**config.mk**
```make
export PLATFORM = ihp-sg13g2
export DESIGN_NAME = fib_call_ctrl_flat
export DESIGN_NICKNAME = d
export VERILOG_FILES = /design/src/rtl/fib_call_ctrl_if.sv /design/src/rtl/fib_call_ctrl.sv /design/src/flat_wrapper.sv
export SDC_FILE = /design/constraint.sdc
export NUM_CORES = 1
export LEC_CHECK = 0
export BUFFER_PORTS_ARGS = -buffer_cell sg13g2_buf_2
export CORE_MARGIN = 17
export CORE_UTILIZATION = 45
export DETAILED_ROUTE_END_ITERATION = 10
export GPL_TIMING_DRIVEN = 0
export PLACE_DENSITY_LB_ADDON = 0.3
export SLEW_MARGIN = 20
export SYNTH_ARGS = -nofsm -noshare
export SYNTH_HDL_FRONTEND = slang
export SYNTH_SLANG_ARGS = --single-unit
```
**constraint.sdc**
```tcl
create_clock -name clk -period 1.9 [get_ports clk]
set_clock_uncertainty 0.1 [all_clocks]
set_input_delay 0.095 -clock clk [delete_from_list [all_inputs] [get_ports clk]]
set_output_delay 0.095 -clock clk [all_outputs]
set_load 0.01 [all_outputs]
```
**src/rtl/fib_call_ctrl_if.sv**
```systemverilog
// Bus bundle for fib_call_ctrl: argument stream, result stream
// and the Fibonacci core call port.
interface fib_call_ctrl_if #(
  parameter int N_WIDTH = 32,
  parameter int R_WIDTH = 64
);
  logic signed [N_WIDTH-1:0] i_n;
  logic                      i_valid;
  logic                      i_ready;
  logic signed [R_WIDTH-1:0] o_result;
  logic                      o_timeout;
  logic                      o_valid;
  logic                      o_ready;
  logic signed [N_WIDTH-1:0] fib_n;
  logic                      fib_req;
  logic                      fib_busy;
  logic signed [R_WIDTH-1:0] fib_return;

  modport master (
    input  i_n, i_valid,
    output i_ready,
    output o_result, o_timeout, o_valid,
    input  o_ready,
    output fib_n, fib_req,
    input  fib_busy, fib_return
  );

  modport slave (
    output i_n, i_valid,
    input  i_ready,
    input  o_result, o_timeout, o_valid,
    output o_ready,
    input  fib_n, fib_req,
    output fib_busy, fib_return
  );
endinterface

```
**src/rtl/fib_call_ctrl.sv**
```systemverilog
// Serialising call sequencer in front of the Fibonacci core.
// Optional watchdog abort: define FIB_CALL_TIMEOUT_EN.
module fib_call_ctrl #(
  parameter int N_WIDTH        = 32,
  parameter int R_WIDTH        = 64,
  parameter int TIMEOUT_CYCLES = 4096,
  parameter int CNT_WIDTH      = 16
) (
  input  logic                 clk,
  input  logic                 reset,
  fib_call_ctrl_if.master      bus,
  output logic [CNT_WIDTH-1:0] call_count
);

  typedef enum logic [2:0] {
    IDLE,
    WAIT_IDLE,
    REQ,
    WAIT_ACK,
    WAIT_DONE,
    RESP
  } state_e;

  state_e state_q, state_d;

  logic signed [N_WIDTH-1:0] n_q, n_d;
  logic signed [R_WIDTH-1:0] res_q, res_d;
  logic [CNT_WIDTH-1:0]      cnt_q, cnt_d;

`ifdef FIB_CALL_TIMEOUT_EN
  localparam int WD_W = $clog2(TIMEOUT_CYCLES + 1);
  localparam logic [WD_W-1:0] WD_LIM =
    WD_W'(TIMEOUT_CYCLES - 1);

  logic [WD_W-1:0] wd_q, wd_d;
  logic            to_q, to_d;
`else
  localparam int unused_timeout = TIMEOUT_CYCLES;
`endif

  always_comb begin
    state_d = state_q;
    n_d     = n_q;
    res_d   = res_q;
    cnt_d   = cnt_q;
`ifdef FIB_CALL_TIMEOUT_EN
    wd_d    = wd_q;
    to_d    = to_q;
`endif
    unique case (state_q)
      IDLE: begin
        if (bus.i_valid) begin
          n_d     = bus.i_n;
          state_d = WAIT_IDLE;
        end
      end
      WAIT_IDLE: begin
        if (!bus.fib_busy) state_d = REQ;
      end
      REQ: begin
        // busy rising under us means no req went out: retry
        state_d = bus.fib_busy ? WAIT_IDLE : WAIT_ACK;
`ifdef FIB_CALL_TIMEOUT_EN
        wd_d    = '0;
`endif
      end
      WAIT_ACK: begin
        if (bus.fib_busy) state_d = WAIT_DONE;
      end
      WAIT_DONE: begin
        if (!bus.fib_busy) begin
          res_d   = bus.fib_return;
          cnt_d   = cnt_q + CNT_WIDTH'(1);
          state_d = RESP;
`ifdef FIB_CALL_TIMEOUT_EN
          to_d    = 1'b0;
`endif
        end
      end
      RESP: begin
        if (bus.o_ready) state_d = IDLE;
      end
      default: state_d = IDLE;
    endcase
`ifdef FIB_CALL_TIMEOUT_EN
    if (state_q == WAIT_ACK || state_q == WAIT_DONE) begin
      wd_d = wd_q + WD_W'(1);
      if (wd_q == WD_LIM) begin
        res_d   = '0;
        to_d    = 1'b1;
        cnt_d   = cnt_q;
        state_d = RESP;
      end
    end
`endif
  end

  always_ff @(posedge clk) begin
    if (reset) begin
      state_q <= IDLE;
      n_q     <= '0;
      res_q   <= '0;
      cnt_q   <= '0;
`ifdef FIB_CALL_TIMEOUT_EN
      wd_q    <= '0;
      to_q    <= 1'b0;
`endif
    end else begin
      state_q <= state_d;
      n_q     <= n_d;
      res_q   <= res_d;
      cnt_q   <= cnt_d;
`ifdef FIB_CALL_TIMEOUT_EN
      wd_q    <= wd_d;
      to_q    <= to_d;
`endif
    end
  end

  assign bus.i_ready  = (state_q == IDLE) && !reset;
  assign bus.o_valid  = (state_q == RESP) && !reset;
  assign bus.fib_req  = (state_q == REQ) && !bus.fib_busy
                        && !reset;
  assign bus.fib_n    = n_q;
  assign bus.o_result = res_q;
  assign call_count   = cnt_q;
`ifdef FIB_CALL_TIMEOUT_EN
  assign bus.o_timeout = to_q;
`else
  assign bus.o_timeout = 1'b0;
`endif

endmodule

```
**src/flat_wrapper.sv**
```systemverilog
// flat-port wrapper written by rule: the top's interface ports become plain ports
module fib_call_ctrl_flat 
#(
  parameter int N_WIDTH        = 32,
  parameter int R_WIDTH        = 64,
  parameter int TIMEOUT_CYCLES = 4096,
  parameter int CNT_WIDTH      = 16
)
  (clk, reset, call_count, bus_i_n, bus_i_valid, bus_i_ready, bus_o_result, bus_o_timeout, bus_o_valid, bus_o_ready, bus_fib_n, bus_fib_req, bus_fib_busy, bus_fib_return);
  fib_call_ctrl_if #(.N_WIDTH(N_WIDTH), .R_WIDTH(R_WIDTH)) bus_i ();
  input  logic clk;
  input  logic reset;
  output logic [CNT_WIDTH-1:0] call_count;
  input wire logic [$bits(bus_i.i_n)-1:0] bus_i_n;
  input wire logic [$bits(bus_i.i_valid)-1:0] bus_i_valid;
  output wire logic [$bits(bus_i.i_ready)-1:0] bus_i_ready;
  output wire logic [$bits(bus_i.o_result)-1:0] bus_o_result;
  output wire logic [$bits(bus_i.o_timeout)-1:0] bus_o_timeout;
  output wire logic [$bits(bus_i.o_valid)-1:0] bus_o_valid;
  input wire logic [$bits(bus_i.o_ready)-1:0] bus_o_ready;
  output wire logic [$bits(bus_i.fib_n)-1:0] bus_fib_n;
  output wire logic [$bits(bus_i.fib_req)-1:0] bus_fib_req;
  input wire logic [$bits(bus_i.fib_busy)-1:0] bus_fib_busy;
  input wire logic [$bits(bus_i.fib_return)-1:0] bus_fib_return;
  assign bus_i.i_n = bus_i_n;
  assign bus_i.i_valid = bus_i_valid;
  assign bus_i_ready = bus_i.i_ready;
  assign bus_o_result = bus_i.o_result;
  assign bus_o_timeout = bus_i.o_timeout;
  assign bus_o_valid = bus_i.o_valid;
  assign bus_i.o_ready = bus_o_ready;
  assign bus_fib_n = bus_i.fib_n;
  assign bus_fib_req = bus_i.fib_req;
  assign bus_i.fib_busy = bus_fib_busy;
  assign bus_i.fib_return = bus_fib_return;
  fib_call_ctrl #(.N_WIDTH(N_WIDTH), .R_WIDTH(R_WIDTH), .TIMEOUT_CYCLES(TIMEOUT_CYCLES), .CNT_WIDTH(CNT_WIDTH)) u_core (.clk(clk), .reset(reset), .bus(bus_i), .call_count(call_count));
endmodule
```
**ihp-sg13g2_excerpts/config.mk**
```make
# From ihp-sg13g2/config.mk (excerpt)
# A value set with ?= is a default, which the design's own settings replace.
export DONT_USE_CELLS += \
sg13g2_lgcp_1 \
sg13g2_sighold \
sg13g2_slgcp_1 \
sg13g2_dfrbp_2
export MIN_ROUTING_LAYER    ?= Metal2
export MAX_ROUTING_LAYER    ?= Metal5
```
**ihp-sg13g2_excerpts/tech.lef**
```lef
# From ihp-sg13g2/lef/sg13g2_tech.lef (excerpt)
LAYER Metal1
  TYPE ROUTING ;
  DIRECTION HORIZONTAL ;
  PITCH 0.42 ;
  WIDTH 0.16 ;
END Metal1
LAYER Metal2
  TYPE ROUTING ;
  DIRECTION VERTICAL ;
  PITCH 0.48 ;
  WIDTH 0.20 ;
END Metal2
LAYER Metal3
  TYPE ROUTING ;
  DIRECTION HORIZONTAL ;
  PITCH 0.42 ;
  WIDTH 0.20 ;
END Metal3
LAYER Metal4
  TYPE ROUTING ;
  DIRECTION VERTICAL ;
  PITCH 0.48 ;
  WIDTH 0.20 ;
END Metal4
LAYER Metal5
  TYPE ROUTING ;
  DIRECTION HORIZONTAL ;
  PITCH 0.42 ;
  WIDTH 0.20 ;
END Metal5
# From ihp-sg13g2/lef/sg13g2_stdcell.lef (excerpt)
SITE CoreSite
  CLASS CORE ;
  SIZE 0.48 BY 3.78 ;
END CoreSite
```
**ihp-sg13g2_excerpts/setRC.tcl**
```tcl
# From ihp-sg13g2/setRC.tcl (excerpt)
# kohm/um and pF/um, for estimates until the routed wires are extracted.
set_layer_rc -layer Metal2 -resistance 2.53519E-03 -capacitance 1.69121E-04
set_layer_rc -layer Metal3 -resistance 1.54329E-03 -capacitance 1.82832E-04
set_layer_rc -layer Metal4 -resistance 6.31424E-04 -capacitance 1.66454E-04
set_layer_rc -layer Metal5 -resistance 6.84051E-04 -capacitance 8.57431E-05
set_wire_rc -signal -resistance 2.07259E-03 -capacitance 1.73072E-04
set_wire_rc -clock -resistance 2.48603E-03 -capacitance 1.44812E-04
```
**ihp-sg13g2_excerpts/cells.lib**
```liberty
/* Parts of the Liberty data used for synthesis and timing (excerpt, values as in the source). It
   holds, for a selection of cell families, the type with the most total area after synthesis (run
   1). It also covers part of the worst setup path after layout (run 1). Delay tables are given for
   some arcs of that path, cut to the rows and columns near its slews and loads. Everything else is
   left out. */
/* ihp-sg13g2/lib/sg13g2_stdcell_typ_1p20V_25C.lib */
library (sg13g2_stdcell_typ_1p20V_25C) {
  delay_model : table_lookup;
  capacitive_load_unit (1,pf);
  leakage_power_unit : "1pW";
  time_unit : "1ns";
  voltage_unit : "1V";
  nom_temperature : 25;
  nom_voltage : 1.2;
  operating_conditions (sg13g2_stdcell_typ_1p20V_25C) {
    process : 1;
    temperature : 25;
    voltage : 1.2;
  }
  lu_table_template (TIMING_DELAY_7x7ds1) {
    variable_1 : input_net_transition;
    variable_2 : total_output_net_capacitance;
  }
  cell (sg13g2_a21oi_1) {
    area : 9.072;
    cell_leakage_power : 114.477;
    pin (Y) {
      direction : "output";
      function : "!((A1*A2)+B1)";
      timing () {
        related_pin : "A1";
        timing_sense : negative_unate;
        timing_type : combinational;
        cell_rise (TIMING_DELAY_7x7ds1) {
          index_1 ("0.0186, 0.0966, 0.174");
          index_2 ("0.001, 0.0234");
          values ( \
            "0.0469102, 0.178703", \
            "0.0726478, 0.211162", \
            "0.0867366, 0.238452" \
          );
        }
      }
    }
    pin (A1) {
      direction : "input";
      capacitance : 0.00301392;
    }
    pin (A2) {
      direction : "input";
      capacitance : 0.00304949;
    }
    pin (B1) {
      direction : "input";
      capacitance : 0.00287829;
    }
  }
  cell (sg13g2_and2_1) {
    area : 9.072;
    pin (X) {
      direction : "output";
      function : "(A*B)";
      timing () {
        related_pin : "A";
        timing_sense : positive_unate;
        timing_type : combinational;
        cell_rise (TIMING_DELAY_7x7ds1) {
          index_1 ("0.0186, 0.0966, 0.174");
          index_2 ("0.001, 0.0234");
          values ( \
            "0.0662975, 0.135082", \
            "0.0984872, 0.168245", \
            "0.119611, 0.190195" \
          );
        }
      }
    }
    pin (A) {
      direction : "input";
      capacitance : 0.00254256;
    }
    pin (B) {
      direction : "input";
      capacitance : 0.00253612;
    }
  }
  cell (sg13g2_buf_2) {
    area : 9.072;
    cell_leakage_power : 181.545;
    pin (X) {
      direction : "output";
      function : "A";
    }
    pin (A) {
      direction : "input";
      capacitance : 0.00261926;
    }
  }
  cell (sg13g2_buf_8) {
    area : 23.5872;
    pin (X) {
      direction : "output";
      function : "A";
      timing () {
        related_pin : "A";
        timing_sense : positive_unate;
        timing_type : combinational;
        cell_rise (TIMING_DELAY_7x7ds1) {
          index_1 ("0.0186, 0.0966");
          index_2 ("0.001, 0.1872, 0.312");
          values ( \
            "0.0558704, 0.128711, 0.172578", \
            "0.0936785, 0.167695, 0.211413" \
          );
        }
      }
    }
    pin (A) {
      direction : "input";
      capacitance : 0.00856578;
    }
  }
  cell (sg13g2_dfrbpq_1) {
    area : 48.9888;
    cell_leakage_power : 510.516;
    pin (Q) {
      direction : "output";
      function : "IQ";
      timing () {
        related_pin : "CLK";
        timing_sense : non_unate;
        timing_type : rising_edge;
        cell_fall (TIMING_DELAY_7x7ds1) {
          index_1 ("0.0186, 0.0966, 0.174");
          index_2 ("0.001, 0.0234");
          values ( \
            "0.154285, 0.209118", \
            "0.191894, 0.246853", \
            "0.217177, 0.272107" \
          );
        }
      }
    }
    pin (CLK) {
      direction : "input";
      capacitance : 0.00276968;
    }
    pin (D) {
      direction : "input";
      capacitance : 0.00141962;
    }
    pin (RESET_B) {
      direction : "input";
      capacitance : 0.00508666;
    }
    ff (IQ,IQN) {
      clear : "RESET_B'";
      clocked_on : "CLK";
      next_state : "D";
    }
  }
  cell (sg13g2_nand2_1) {
    area : 7.2576;
    cell_leakage_power : 81.2456;
    pin (Y) {
      direction : "output";
      function : "!(A*B)";
      timing () {
        related_pin : "B";
        timing_sense : negative_unate;
        timing_type : combinational;
        cell_fall (TIMING_DELAY_7x7ds1) {
          index_1 ("0.0186, 0.0966");
          index_2 ("0.001, 0.0234, 0.039");
          values ( \
            "0.0350609, 0.128175, 0.191859", \
            "0.0596944, 0.16506, 0.229528" \
          );
        }
      }
    }
    pin (A) {
      direction : "input";
      capacitance : 0.00288593;
    }
    pin (B) {
      direction : "input";
      capacitance : 0.00297812;
    }
  }
  cell (sg13g2_nor2_1) {
    area : 7.2576;
    cell_leakage_power : 82.9235;
    pin (Y) {
      direction : "output";
      function : "!(A+B)";
    }
    pin (A) {
      direction : "input";
      capacitance : 0.00304068;
    }
    pin (B) {
      direction : "input";
      capacitance : 0.00291906;
    }
  }
}
```
Word-level counts from Yosys, hierarchy flattened
Cells that the tools add are included.
{"block": "totals", "reg_bits": 115, "inputBits": 101, "output_inout_bits": 116, "elab_cells": 33}
{"block": "classes", "add_sub_neg": 1, "eq_ne": 10, "mux": 7, "bitwise_logic": 1, "reduce_logical": 10}
{"op": "$pmux 3 s6", "count": 1}
{"op": "$add 16x1->16 const B", "count": 1}
{"op": "$mux 3", "count": 5}
{"op": "$ne 2x2->1 const B", "count": 5}
{"op": "$eq 3x2->1 const B", "count": 2}
{"op": "$eq 3x3->1 const B", "count": 2}
{"op": "$reduce_and 5->1", "count": 1}
{"op": "$logic_and 1x1->1", "count": 4}
{"op": "$reduce_and 2->1", "count": 2}
{"op": "$eq 3x1->1 const B", "count": 1}
{"op": "$logic_not 3->1", "count": 1}
{"op": "$logic_not 1->1", "count": 2}
{"op": "$mux 2", "count": 1}
{"op": "$not 1->1", "count": 1}

Longest topological paths before layout
Gate-level depths: netlist (run 1).
{"block": "depth", "word_depth": 3, "mapped_depth": 8, "ltp_nobuf": 4}

Worst setup path after synthesis (run 1)
No wires, ideal clock.
{"block": "synth_path", "path_type": "flip-flop to flip-flop", "startpoint": "register u_core.state_q[0]", "endpoint": "register u_core.cnt_q[15], in the netlist u_core.call_count[15]", "setup_time_ns": 0.122, "arrival_time_ns": 1.014, "required_ns": 1.678, "setup_slack_ns": 0.664, "path_stages_with_launch": 8, "n_path_buf": 3, "period_less_slack_ns": 1.236, "path_cell_list": "dfrbpq_1 > buf_8 > or2_1 > buf_4 > or4_1 > buf_4 > nor4_2 > mux2_1"}
{"block": "synth_between", "elab_chain_cells": 2}
{"element": "start, declared", "line_no": "fib_call_ctrl.sv:24", "source": "state_e state_q, state_d;"}
{"element": "start signal, assigned", "line_no": "fib_call_ctrl.sv:109", "source": "state_q <= state_d;"}
{"element": "$eq 3x3->1", "line_no": "fib_call_ctrl.sv:50", "source": "unique case (state_q)"}
{"element": "$reduce_and 2->1 (no line)"}
{"element": "end signal, assigned", "line_no": "fib_call_ctrl.sv:112", "source": "cnt_q <= cnt_d;"}
{"element": "end, declared", "line_no": "fib_call_ctrl.sv:28", "source": "logic [CNT_WIDTH-1:0] cnt_q, cnt_d;"}
Every way passes these cells.
A chain may end at the register's enable or synchronous reset.

Final worst setup path (run 1)
{"block": "layout_path", "startpoint": "register u_core.state_q[0]", "endpoint": "register u_core.n_q[31], in the netlist u_core.bus.fib_n[31]"}
{"block": "layout_between", "elab_chain_cells": 2}
{"element": "$logic_not 3->1", "line_no": "fib_call_ctrl.sv:50"}
{"element": "$reduce_and 2->1 (no line)"}
{"element": "end signal, assigned", "line_no": "fib_call_ctrl.sv:110", "source": "n_q <= n_d;"}
{"element": "end, declared", "line_no": "fib_call_ctrl.sv:26", "source": "logic signed [N_WIDTH-1:0] n_q, n_d;"}
Every way passes these cells.

The excerpt's cells in the synthesized netlist (run 1)
{"lib_cell": "dfrbpq_1", "count": 115, "total_area_um2": 5633.7}
{"lib_cell": "nand2_1", "count": 199, "total_area_um2": 1444.3}
{"lib_cell": "a21oi_1", "count": 106, "total_area_um2": 961.6}
{"lib_cell": "buf_2", "count": 18, "total_area_um2": 163.3}
{"lib_cell": "nor2_1", "count": 13, "total_area_um2": 94.3}
{"lib_cell": "buf_8", "count": 2, "total_area_um2": 47.2}
{"lib_cell": "and2_1", "count": 4, "total_area_um2": 36.3}
{"lib_cell": "other types (25)", "count": 89, "total_area_um2": 939.8}
{"lib_cell": "all cells", "count": 546, "total_area_um2": 9320.5}

Cell delays on the worst setup path of the routed design (run 1)
With extracted wires. A load is pins plus wire; the timer also models wire resistance, so a delay can differ from the table's value at that load.
{"block": "layout_launch", "path_type": "flip-flop to flip-flop", "launch_clock_arrival_ns": 0.3581}
{"lib_cell": "dfrbpq_1", "arc": "CLK -> Q", "edges": "rise -> fall", "input_wire_delay_ns": 0.0000, "input_transition_ns": 0.0227, "output_load_pF": 0.0097, "cell_delay_ns": 0.1776}
{"lib_cell": "buf_8", "arc": "A -> X", "edges": "fall -> fall", "input_wire_delay_ns": 0.0001, "input_transition_ns": 0.0385, "output_load_pF": 0.0086, "cell_delay_ns": 0.0752}
{"lib_cell": "buf_2", "arc": "A -> X", "edges": "fall -> fall", "input_wire_delay_ns": 0.0001, "input_transition_ns": 0.0196, "output_load_pF": 0.0424, "cell_delay_ns": 0.1167}
{"lib_cell": "nor3_2", "arc": "A -> Y", "edges": "fall -> rise", "input_wire_delay_ns": 0.0007, "input_transition_ns": 0.0772, "output_load_pF": 0.0094, "cell_delay_ns": 0.1264}
{"lib_cell": "and2_1", "arc": "A -> X", "edges": "rise -> rise", "input_wire_delay_ns": 0.0001, "input_transition_ns": 0.0983, "output_load_pF": 0.0100, "cell_delay_ns": 0.1268}
{"lib_cell": "buf_8", "arc": "A -> X", "edges": "rise -> rise", "input_wire_delay_ns": 0.0001, "input_transition_ns": 0.0535, "output_load_pF": 0.0245, "cell_delay_ns": 0.0820}
{"lib_cell": "nand2_1", "arc": "B -> Y", "edges": "rise -> fall", "input_wire_delay_ns": 0.0001, "input_transition_ns": 0.0267, "output_load_pF": 0.0047, "cell_delay_ns": 0.0531}
{"lib_cell": "dlygate4sd3_1", "arc": "A -> X", "edges": "fall -> fall", "input_wire_delay_ns": 0.0001, "input_transition_ns": 0.0381, "output_load_pF": 0.0054, "cell_delay_ns": 0.3852}
{"lib_cell": "a21oi_1", "arc": "A1 -> Y", "edges": "fall -> rise", "input_wire_delay_ns": 0.0001, "input_transition_ns": 0.0436, "output_load_pF": 0.0022, "cell_delay_ns": 0.0624}
{"lib_cell": "dlygate4sd3_1", "arc": "A -> X", "edges": "rise -> rise", "input_wire_delay_ns": 0.0000, "input_transition_ns": 0.0729, "output_load_pF": 0.0024, "cell_delay_ns": 0.3781}
{"block": "layout_capture", "arrival_time_ns": 1.9430, "required_ns": 2.0417, "setup_slack_ns": 0.0987}

==> results.yml, run 1 <==
run_status:
  status: "complete, but fails checks"
  violations: "fanout limit"
synth:
  synthTopCellsByArea: "dfrbpq_1 (60%), nand2_1 (15%), a21oi_1 (10%)"
  ys_seq_area_share_pct: 60.44
  synth_seq_cells: 115
  synth_top_area_cell: "dfrbpq_1"
  syn_area_sq_um: 9321
  netlist_instances: 546
  synth-main-ff-cell: "dfrbpq_1"
  syn_avg_cell_area_sq_um: 17.07
  synth_cell_types: 32
  netlist_top_cells_count: "nand2_1 (199), dfrbpq_1 (115), a21oi_1 (106)"
  ys.warnings.count: 1
  netlist.area_leader.share_pct: 60.44
  synth.most_common_cell: "nand2_1"
die:
  core_sq_um: 20070
  die_y_um: 177.9
  rows: 37
  ios: 217
  taps: 0
  dieWidth_um: 177.9
  initial_core_util_pct: 46.43
  die_area_sq_um: 31650
pwr:
  p_leak_nw: 415.0
  vdd_drop_max_mv: 9.197
  power_density_nw_per_um2: 468.3
cts:
  root_buffer: "buf_8"
  cts_buffers: 49
  cts.clk_slew.worst_paths_ns: 0.02
  cts_tree: "built"
  cts_buffer_depth: 3
  htreeDepth: 5
  cts.sinks: 115
  insertion_delay_ns: 0.36
finish:
  stdcell_count: 1076
  nets: 1166
  area_delta_synth_final_pct: 67.90
  final_layout_size_suffix_gt1_share_pct: 27.51
  antenna_cells: 0
drt:
  vias: 5562
  drc: 0
  vias_per_cell: 5.169
  metal3_length_um: 10960
  metal4_length_um: 1647
  wirelength_um: 27980
  drtPass1Iterations: 5
  detail-route-antenna-nets: 0
  wl_per_cell_um: 26.01
  detail_route.wirelength.metal2_um: 15370
  drt-initial-drc-count: 338
worst_setup_path:
  cp_cell_sequence: "buf_8 -> buf_2 -> nor3_2 -> and2_1 -> buf_8 -> nand2_1 -> dlygate4sd3_1 -> a21oi_1 -> dlygate4sd3_1"
  cpMaxStageDelayCell: "dlygate4sd3_1"
  crit_required_ns: 2.04
  crit_family: "buffers and inverters"
  end_kind: "flip-flop"
  path_buf_inv: 5
  slowest_delay_ns: 0.39
  worstSetupStartpointType: "flip-flop"
  r2r_slack_ns: 0.1
  reg2reg_from: "u_core.state_q[0]"
  crit_fanout: 8
  critical_path_class: "flip-flop to flip-flop"
  crit_arrival_ns: 1.94
  rr_worst_depth: 9
  worstReg2RegEnd: "u_core.bus.fib_n[31]"
timing:
  min_period_over_period_pct: 94.80
  maxSlewViolCount: 0
  layout_setup_ws_ns: 0.09873
  hold_viol_final: 0
  relSlewSlack_pct: 88.93
  rsz0062_at_grt: "false"
  max_freq_mhz: 555.2
  finalSetupViolCount: 0
  worstMarginPinSlew_ns: 0.2775
  drv_fanout: 1
  period_minus_slack_ns: 1.801
  finalSetupTns_ns: 0
hold_path:
  hold_depth: 4
  worstHoldStart: "bus_i_valid"
  worst_hold_path_type: "primary input to flip-flop"
  hold_end: "u_core.bus.fib_n[0]"
place:
  place_inst: 909
  pre_cts_slack_ns: 0.05618
  finalWeightedCongestion: 0.5674
  portBuffers: 213
  dp_hpwl_um: 17980
grt:
  grt_pass1_wl_um: 41890
  grt_pass1_vias: 5745
  antenna_found_initial: 0
  grtUsageTotal_pct: 11.90
  grt_max_degree: 17
  overflow: 0
run:
  maxCapViolations: 0
==> registers in the layout, summed over array words and instances (netlist names) <==
register / flops
u_core.state_q: 3
u_core.bus.fib_n: 32
u_core.call_count: 16
u_core.bus.o_result: 64
==> cell type report <==
cell class / instances / area (sq um)
Clock inverter: 13 / 70.76
Timing Repair Buffer: 354 / 3905
Buffer: 44 / 450.0
Clock buffer: 49 / 1504
Fill cell: 827 / 4424
Multi-Input combinational cell: 377 / 3201
Tie cell: 116 / 841.9
Sequential cell: 115 / 5634
Inverter: 8 / 43.55
==> layout by cell type (no fill, tap or decap), drive strengths merged <==
master / Yosys / layout
a21o: 2 / 2
a21oi: 106 / 106
a22oi: 1 / 1
and2: 4 / 4
and3: 2 / 2
and4: 1 / 1
buf: 44 / 343
dfrbpq: 115 / 115
dlygate4sd3: 0 / 104
inv: 8 / 21
mux2: 4 / 4
nand2: 199 / 199
nand2b: 2 / 2
nand3: 4 / 4
nand3b: 2 / 2
nand4: 5 / 5
nor2: 13 / 13
nor2b: 5 / 5
nor3: 4 / 4
nor4: 7 / 7
o21ai: 6 / 6
or2: 1 / 1
or3: 2 / 2
or4: 2 / 2
tiehi: 1 / 115
tielo: 1 / 1
xnor2: 4 / 4
xor2: 1 / 1
==> power breakdown <==
group	total (mW)	switching [mW]	internal [mW]
combinational	0.451	0.200	0.251
sequential	3.36	0.0177	3.35
clock	3.51	1.00	2.51
total	7.33	1.22	6.11
==> worst max-delay path by stage <==
stage                                         to  slack (ns)  depth (start not counted)            startpoint
after floorplan            u_core.call_count[15]        0.66                          7     u_core.state_q[0]
after global placement     u_core.call_count[15]        0.61                          5  u_core.call_count[3]
after detailed placement  u_core.bus.o_result[2]        0.06                         11     u_core.state_q[0]
after CTS                   u_core.bus.fib_n[31]       0.008                          9     u_core.state_q[0]
after global routing        u_core.bus.fib_n[31]       0.008                          9     u_core.state_q[0]
final                       u_core.bus.fib_n[31]         0.1                          9     u_core.state_q[0]
==> layer usage <==
metal,global-route usage (%),part of all wire (%)
Metal2,31.71,55
Metal3,16.32,39
Metal4,1.481,5.9
Metal5,0,0
==> worst register-to-register path: cells and delay by family (launching register included) <==
kind / cells / stage delay, ns
buffers and inverters: 5 / 1.05
and+or+nand+nor: 3 / 0.31
DFF: 1 / 0.18
AOI/OAI and AO/OA: 1 / 0.06
==> cell families (layout without fill, tap and decap cells) <==
family          Yosys count  after routing  synth area share, %
flops                   115            115                60.44
compound gates          115            115                11.29
other cells               2            116               0.1557
buf+inv                  52            468                5.139
simple gates            253            253                21.41
xor+xnor                  5              5               0.7787
mux                       4              4               0.7787
==> metrics by stage <==
step	hold WS, ns	power, mW	area, sq um	utilization [%]
floorplan	0.1008	3.519	10150	-
global placement	0.1649	3.655	12080	60.18
detailed placement	0.1663	3.674	12340	61.48
CTS	0.05821	7.295	15630	77.87
global route	0.07692	7.520	15650	77.96
finish	0.02113	7.328	15650	77.96
==> timing repair <==
item,in CTS,in global routing
resized for setup,0,5
setup buffers,0,1
endpoints found under the setup margin,0,21
endpoints found under the hold margin,101,0
hold buffers,105,0
Power figures use the tool's default switching activity.
==> run 2: changes to the inputs <==
--- a/config.mk
+++ b/config.mk
@@ -9,7 +9,7 @@
 export CORE_MARGIN = 17
 export CORE_UTILIZATION = 45
 export DETAILED_ROUTE_END_ITERATION = 10
-export GPL_TIMING_DRIVEN = 0
+export GPL_TIMING_DRIVEN = 1
 export PLACE_DENSITY_LB_ADDON = 0.3
 export SLEW_MARGIN = 20
 export SYNTH_ARGS = -nofsm -noshare
==> run 2 against run 1 <==
- the run still ends with fanout limit unresolved
- utilization decreased by 1.2 points
- via count is 0.83% lower
- total power is 0.47% lower
- global-route usage shrank 0.64 points
- register-to-register slack better by 0.06 ns
- non-clock buffer count decreased by 21
- first-iteration DRC count grew 1.5%
- maximum frequency is 3.4% higher
- critical path type unchanged
- largest power group unchanged
==> results.yml, run 2 (synthesis results as in run 1) <==
run_status:
  status: "complete, but fails checks"
  violations: "fanout limit"
timing:
  period_minus_slack_ns: 1.743
  finalSetupTns_ns: 0
  maxSlewViolCount: 0
  hold_viol_final: 0
  max_freq_mhz: 573.8
  worstMarginPinSlew_ns: 0.2898
  min_period_over_period_pct: 91.72
  drv_fanout: 1
  relSlewSlack_pct: 88.44
  finalSetupViolCount: 0
  timing.hold.ws_ns: 0.1777
  layout_setup_ws_ns: 0.1574
  rsz0062_at_grt: "false"
finish:
  area_delta_synth_final_pct: 65.39
  nets: 1145
  layout_common_cells: "buf_2 (218), nand2_1 (199), dfrbpq_1 (115), tiehi (115)"
  largest_reg_flops: 64
  antenna_cells: 0
  final_common_cell: "buf_2"
  nFillCells: 792
  final_layout_size_suffix_gt1_share_pct: 26.16
die:
  ios: 217
  rows: 37
  die_y_um: 177.9
  dieWidth_um: 177.9
  die_area_sq_um: 31650
  core_sq_um: 20070
  initial_core_util_pct: 46.43
  taps: 0
worst_setup_path:
  rr_worst_depth: 7
  worstSetupStartpointType: "flip-flop"
  crit_required_ns: 2.04
  reg2reg_from: "u_core.state_q[0]"
  critPathCapture: "u_core.bus.fib_n[10]"
  worstReg2RegEnd: "u_core.bus.fib_n[10]"
  end_kind: "flip-flop"
  critical_path_class: "flip-flop to flip-flop"
  crit_fanout: 8
  crit_arrival_ns: 1.88
  r2r_slack_ns: 0.16
  startpoint: "u_core.state_q[0]"
drt:
  detail_route.wirelength.metal2_um: 14430
  vias_per_cell: 5.228
  wirelength_um: 26470
  detail-route-antenna-nets: 0
  wl_per_cell_um: 25.09
  vias: 5516
  drt-initial-drc-count: 343
  drc: 0
  drtPass1Iterations: 4
  metal4_length_um: 1361
  metal3_length_um: 10680
cts:
  cts.clk_slew.worst_paths_ns: 0.03
  cts.sinks: 115
  insertion_delay_ns: 0.37
  root_buffer: "buf_8"
  htreeDepth: 5
  postCtsSetupRepairBufs: 0
  cts_buffer_depth: 3
  cts_tree: "built"
  cts_buffers: 49
run:
  maxCapViolations: 0
pwr:
  power_density_nw_per_um2: 473.2
  power.total_mw: 7.294
  p_leak_nw: 433.7
  vdd_drop_max_mv: 13.26
place:
  portBuffers: 215
  dp_hpwl_um: 17680
  finalWeightedCongestion: 0.5836
  pre_cts_slack_ns: 0.4120
grt:
  grt_max_degree: 17
  grtUsageTotal_pct: 11.27
  grt_pass1_vias: 5629
  overflow: 0
  grt_pass1_wl_um: 40290
  antenna_found_initial: 0
hold_path:
  worst_hold_path_type: "primary input to flip-flop"
## run 2: layout make-up
cell class / instances / area (sq um) / area share (%)
Tie cell: 116 / 841.9 / 5.461
Inverter: 8 / 43.55 / 0.2825
Timing Repair Buffer: 377 / 4115 / 26.69
Multi-Input combinational cell: 377 / 3206 / 20.80
Clock buffer: 49 / 1504 / 9.758
Sequential cell: 115 / 5634 / 36.55
Clock inverter: 13 / 70.76 / 0.4590
## run 2: routing by layer
layer   up-vias  GRT usage [%]  part of all wire, %
Metal5        -              0                    0
Metal4        0         0.9398                  5.1
Metal3      191          15.83                   40
Metal2     2545          29.97                   55
Metal1     2780              -                    -
## run 2: metrics by stage
stage	utilization [%]	cell area (sq um)	cells
4_1_cts	76.73	15400	1055
3_3_place_gp	60.26	12100	887
2_1_floorplan	-	10150	660
6_report	76.80	15420	1055
5_1_grt	76.80	15420	1055
3_5_place_dp	60.26	12100	887
## run 2: worst min-delay path by stage
stage | endpoint | from | slack (ns) | cells after the start
4_1_cts | u_core.bus.o_result[11] | bus_fib_return[11] | 0.16 | 4
6_report | u_core.bus.o_result[52] | bus_fib_return[52] | 0.18 | 4
3_5_place_dp | u_core.bus.o_result[11] | bus_fib_return[11] | 0.17 | 3
5_1_grt | u_core.bus.o_result[46] | bus_fib_return[46] | 0.16 | 4
2_1_floorplan | u_core.bus.fib_n[0] | bus_i_n[0] | 0.10 | 2
3_3_place_gp | u_core.bus.o_result[23] | bus_fib_return[23] | 0.17 | 3
## run 2: report_power, final
| part | internal [mW] | total (mW) | switching [mW] |
|---|---|---|---|
| sequential | 3.35 | 3.36 | 0.0182 |
| combinational | 0.231 | 0.417 | 0.186 |
| clock | 2.51 | 3.51 | 1.00 |
## run 2: what timing repair did
action	4_1_cts	5_1_grt
gates resized for setup	0	3
hold buffers	106	0
setup endpoints to repair	0	4
hold endpoints to repair	102	0
## run 2: critical path, cell delays in order (launching register included)
cell and delay [ns]:
dfrbpq_1 0.17, buf_1 0.15, nor3_2 0.14, and2_2 0.19, nand2_1 0.07, dlygate4sd3_1 0.38
a21oi_1 0.06, dlygate4sd3_1 0.37
==> run 3: changes to the inputs <==
==> constraint.sdc (replaced) <==
create_clock -name clk -period 1.9 [get_ports clk]
set_clock_uncertainty 0.1 [all_clocks]
set_input_delay 0.095 -clock clk [delete_from_list [all_inputs] [get_ports clk]]
set_output_delay 0.095 -clock clk [all_outputs]
set_load 0.05 [all_outputs]
==> run 3 against run 2 <==
- the run still ends with fanout limit unresolved
- critical path depth did not move
- flip-flop and latch count did not move
- utilization fell by 0.063 points
- maximum frequency fell by 0.73%
- die area did not move
- worst hold slack got worse by 0.15 ns
- clock power barely moved
==> results.yml, run 3 (synthesis results as in run 1) <==
run_status:
  status: "complete, but fails checks"
  violations: "fanout limit"
grt:
  overflow: 0
  grt_max_degree: 17
  grtUsageTotal_pct: 11.43
  grt_pass1_vias: 5563
  grt_pass1_wl_um: 40580
  antenna_found_initial: 0
timing:
  hold_viol_final: 0
  drv_fanout: 1
  relSlewSlack_pct: 88.26
  maxSlewViolCount: 0
  max_freq_mhz: 569.6
  layout_setup_ws_ns: 0.1445
  min_period_over_period_pct: 92.39
  rsz0062_at_grt: "false"
  finalSetupViolCount: 0
  period_minus_slack_ns: 1.755
  finalSetupTns_ns: 0
  worstMarginPinSlew_ns: 0.2943
die:
  initial_core_util_pct: 46.43
  die_area_sq_um: 31650
  die_y_um: 177.9
  dieWidth_um: 177.9
  rows: 37
  ios: 217
  core_sq_um: 20070
  taps: 0
finish:
  final_layout_size_suffix_gt1_share_pct: 26.12
  layout_common_cells: "buf_2 (219), nand2_1 (199), dfrbpq_1 (115), tiehi (115), a21oi_1 (106)"
  final_common_cell: "buf_2"
  antenna_cells: 0
  area_delta_synth_final_pct: 65.25
  largest_reg_flops: 64
  nets: 1143
worst_setup_path:
  critical_path_class: "flip-flop to flip-flop"
  crit_required_ns: 2.04
  reg2reg_from: "u_core.state_q[0]"
  slowest_delay_ns: 0.40
  r2r_slack_ns: 0.14
  crit_family: "buffers and inverters"
  cp_cell_sequence: "buf_1 -> nor2_1 -> nand2_1 -> buf_1 -> nand2_1 -> a21oi_1 -> dlygate4sd3_1"
  worstSetupStartpointType: "flip-flop"
  end_kind: "flip-flop"
  path_buf_inv: 3
  rr_worst_depth: 7
  cpMaxStageDelayCell: "dlygate4sd3_1"
  crit_fanout: 8
  worstReg2RegEnd: "u_core.bus.o_result[45]"
  crit_arrival_ns: 1.89
drt:
  drtPass1Iterations: 5
  drt-initial-drc-count: 363
  vias_per_cell: 5.271
  wirelength_um: 26850
  wl_per_cell_um: 25.50
  detail-route-antenna-nets: 0
  drc: 0
  vias: 5550
cts:
  root_buffer: "buf_8"
  cts.clk_slew.worst_paths_ns: 0.02
  cts.sinks: 115
  cts_buffer_depth: 3
  cts_buffers: 49
  postCtsSetupRepairBufs: 0
  cts_tree: "built"
  insertion_delay_ns: 0.36
  htreeDepth: 5
hold_path:
  hold_end: "u_core.bus.fib_n[18]"
  worst_hold_path_type: "primary input to flip-flop"
  hold_depth: 4
  worstHoldStart: "bus_i_valid"
pwr:
  power.total_mw: 7.338
  vdd_drop_max_mv: 8.689
  p_leak_nw: 437.0
  power_density_nw_per_um2: 476.4
place:
  pre_cts_slack_ns: 0.3124
  finalWeightedCongestion: 0.5894
  dp_hpwl_um: 17660
  portBuffers: 215
run:
  maxCapViolations: 0
## run 3: tightest hold or removal path, stage by stage
cell and delay, ns:
buf_2 0.07, and2_1 0.16, nand2_1 0.07, a21oi_1 0.05
## run 3: worst max-delay path by stage
| stage | startpoint | end | slack [ns] | cells past startpoint |
|---|---|---|---|---|
| 3_3_place_gp | u_core.state_q[2] | u_core.bus.o_result[25] | 0.39 | 6 |
| 4_1_cts | u_core.state_q[2] | u_core.bus.o_result[43] | 0.11 | 6 |
| 2_1_floorplan | u_core.call_count[3] | u_core.call_count[15] | 0.53 | 5 |
| 3_5_place_dp | u_core.state_q[2] | u_core.bus.o_result[47] | 0.31 | 6 |
| 6_report | u_core.state_q[0] | u_core.bus.o_result[45] | 0.14 | 7 |
| 5_1_grt | u_core.state_q[0] | u_core.bus.o_result[45] | 0.02 | 7 |
## run 3: per-stage QoR
stage	hold slack [ns]	std cells	util, %	area [sq um]
finish	0.02863	1053	76.73	15400
global route	0.03136	1053	76.73	15400
CTS	0.01375	1053	76.72	15400
detailed placement	0.1681	887	60.41	12130
global placement	0.1657	887	60.41	12130
floorplan	0.1008	660	-	10150
## run 3: timing repair
action | CTS | global route
hold buffers | 104 | 0
endpoints found under the hold margin | 100 | 0
endpoints found under the setup margin | 0 | 5
gates resized for setup | 0 | 1
## run 3: report_power, final
group | internal (mW) | switching (mW) | total, mW
clock network | 2.51 | 0.979 | 3.49
registers | 3.35 | 0.0186 | 3.37
logic | 0.227 | 0.258 | 0.485
## run 3: layout make-up
| type | count | area, sq um |
|---|---|---|
| timing repair buffer | 375 | 4111 |
| multi-input combinational | 377 | 3197 |
| clock buffer | 49 | 1504 |
| tie | 116 | 841.9 |
| fill | 789 | 4670 |
| clock inverter | 13 | 70.76 |
| inverter | 8 | 43.55 |
| sequential | 115 | 5634 |
## run 3: per-layer routing
layer,up-vias,wire length (um),track usage (%)
Metal1,2773,-,-
Metal2,2552,15170,31.71
Metal3,225,10050,14.98
Metal4,0,1626,1.054
Metal5,-,0,0
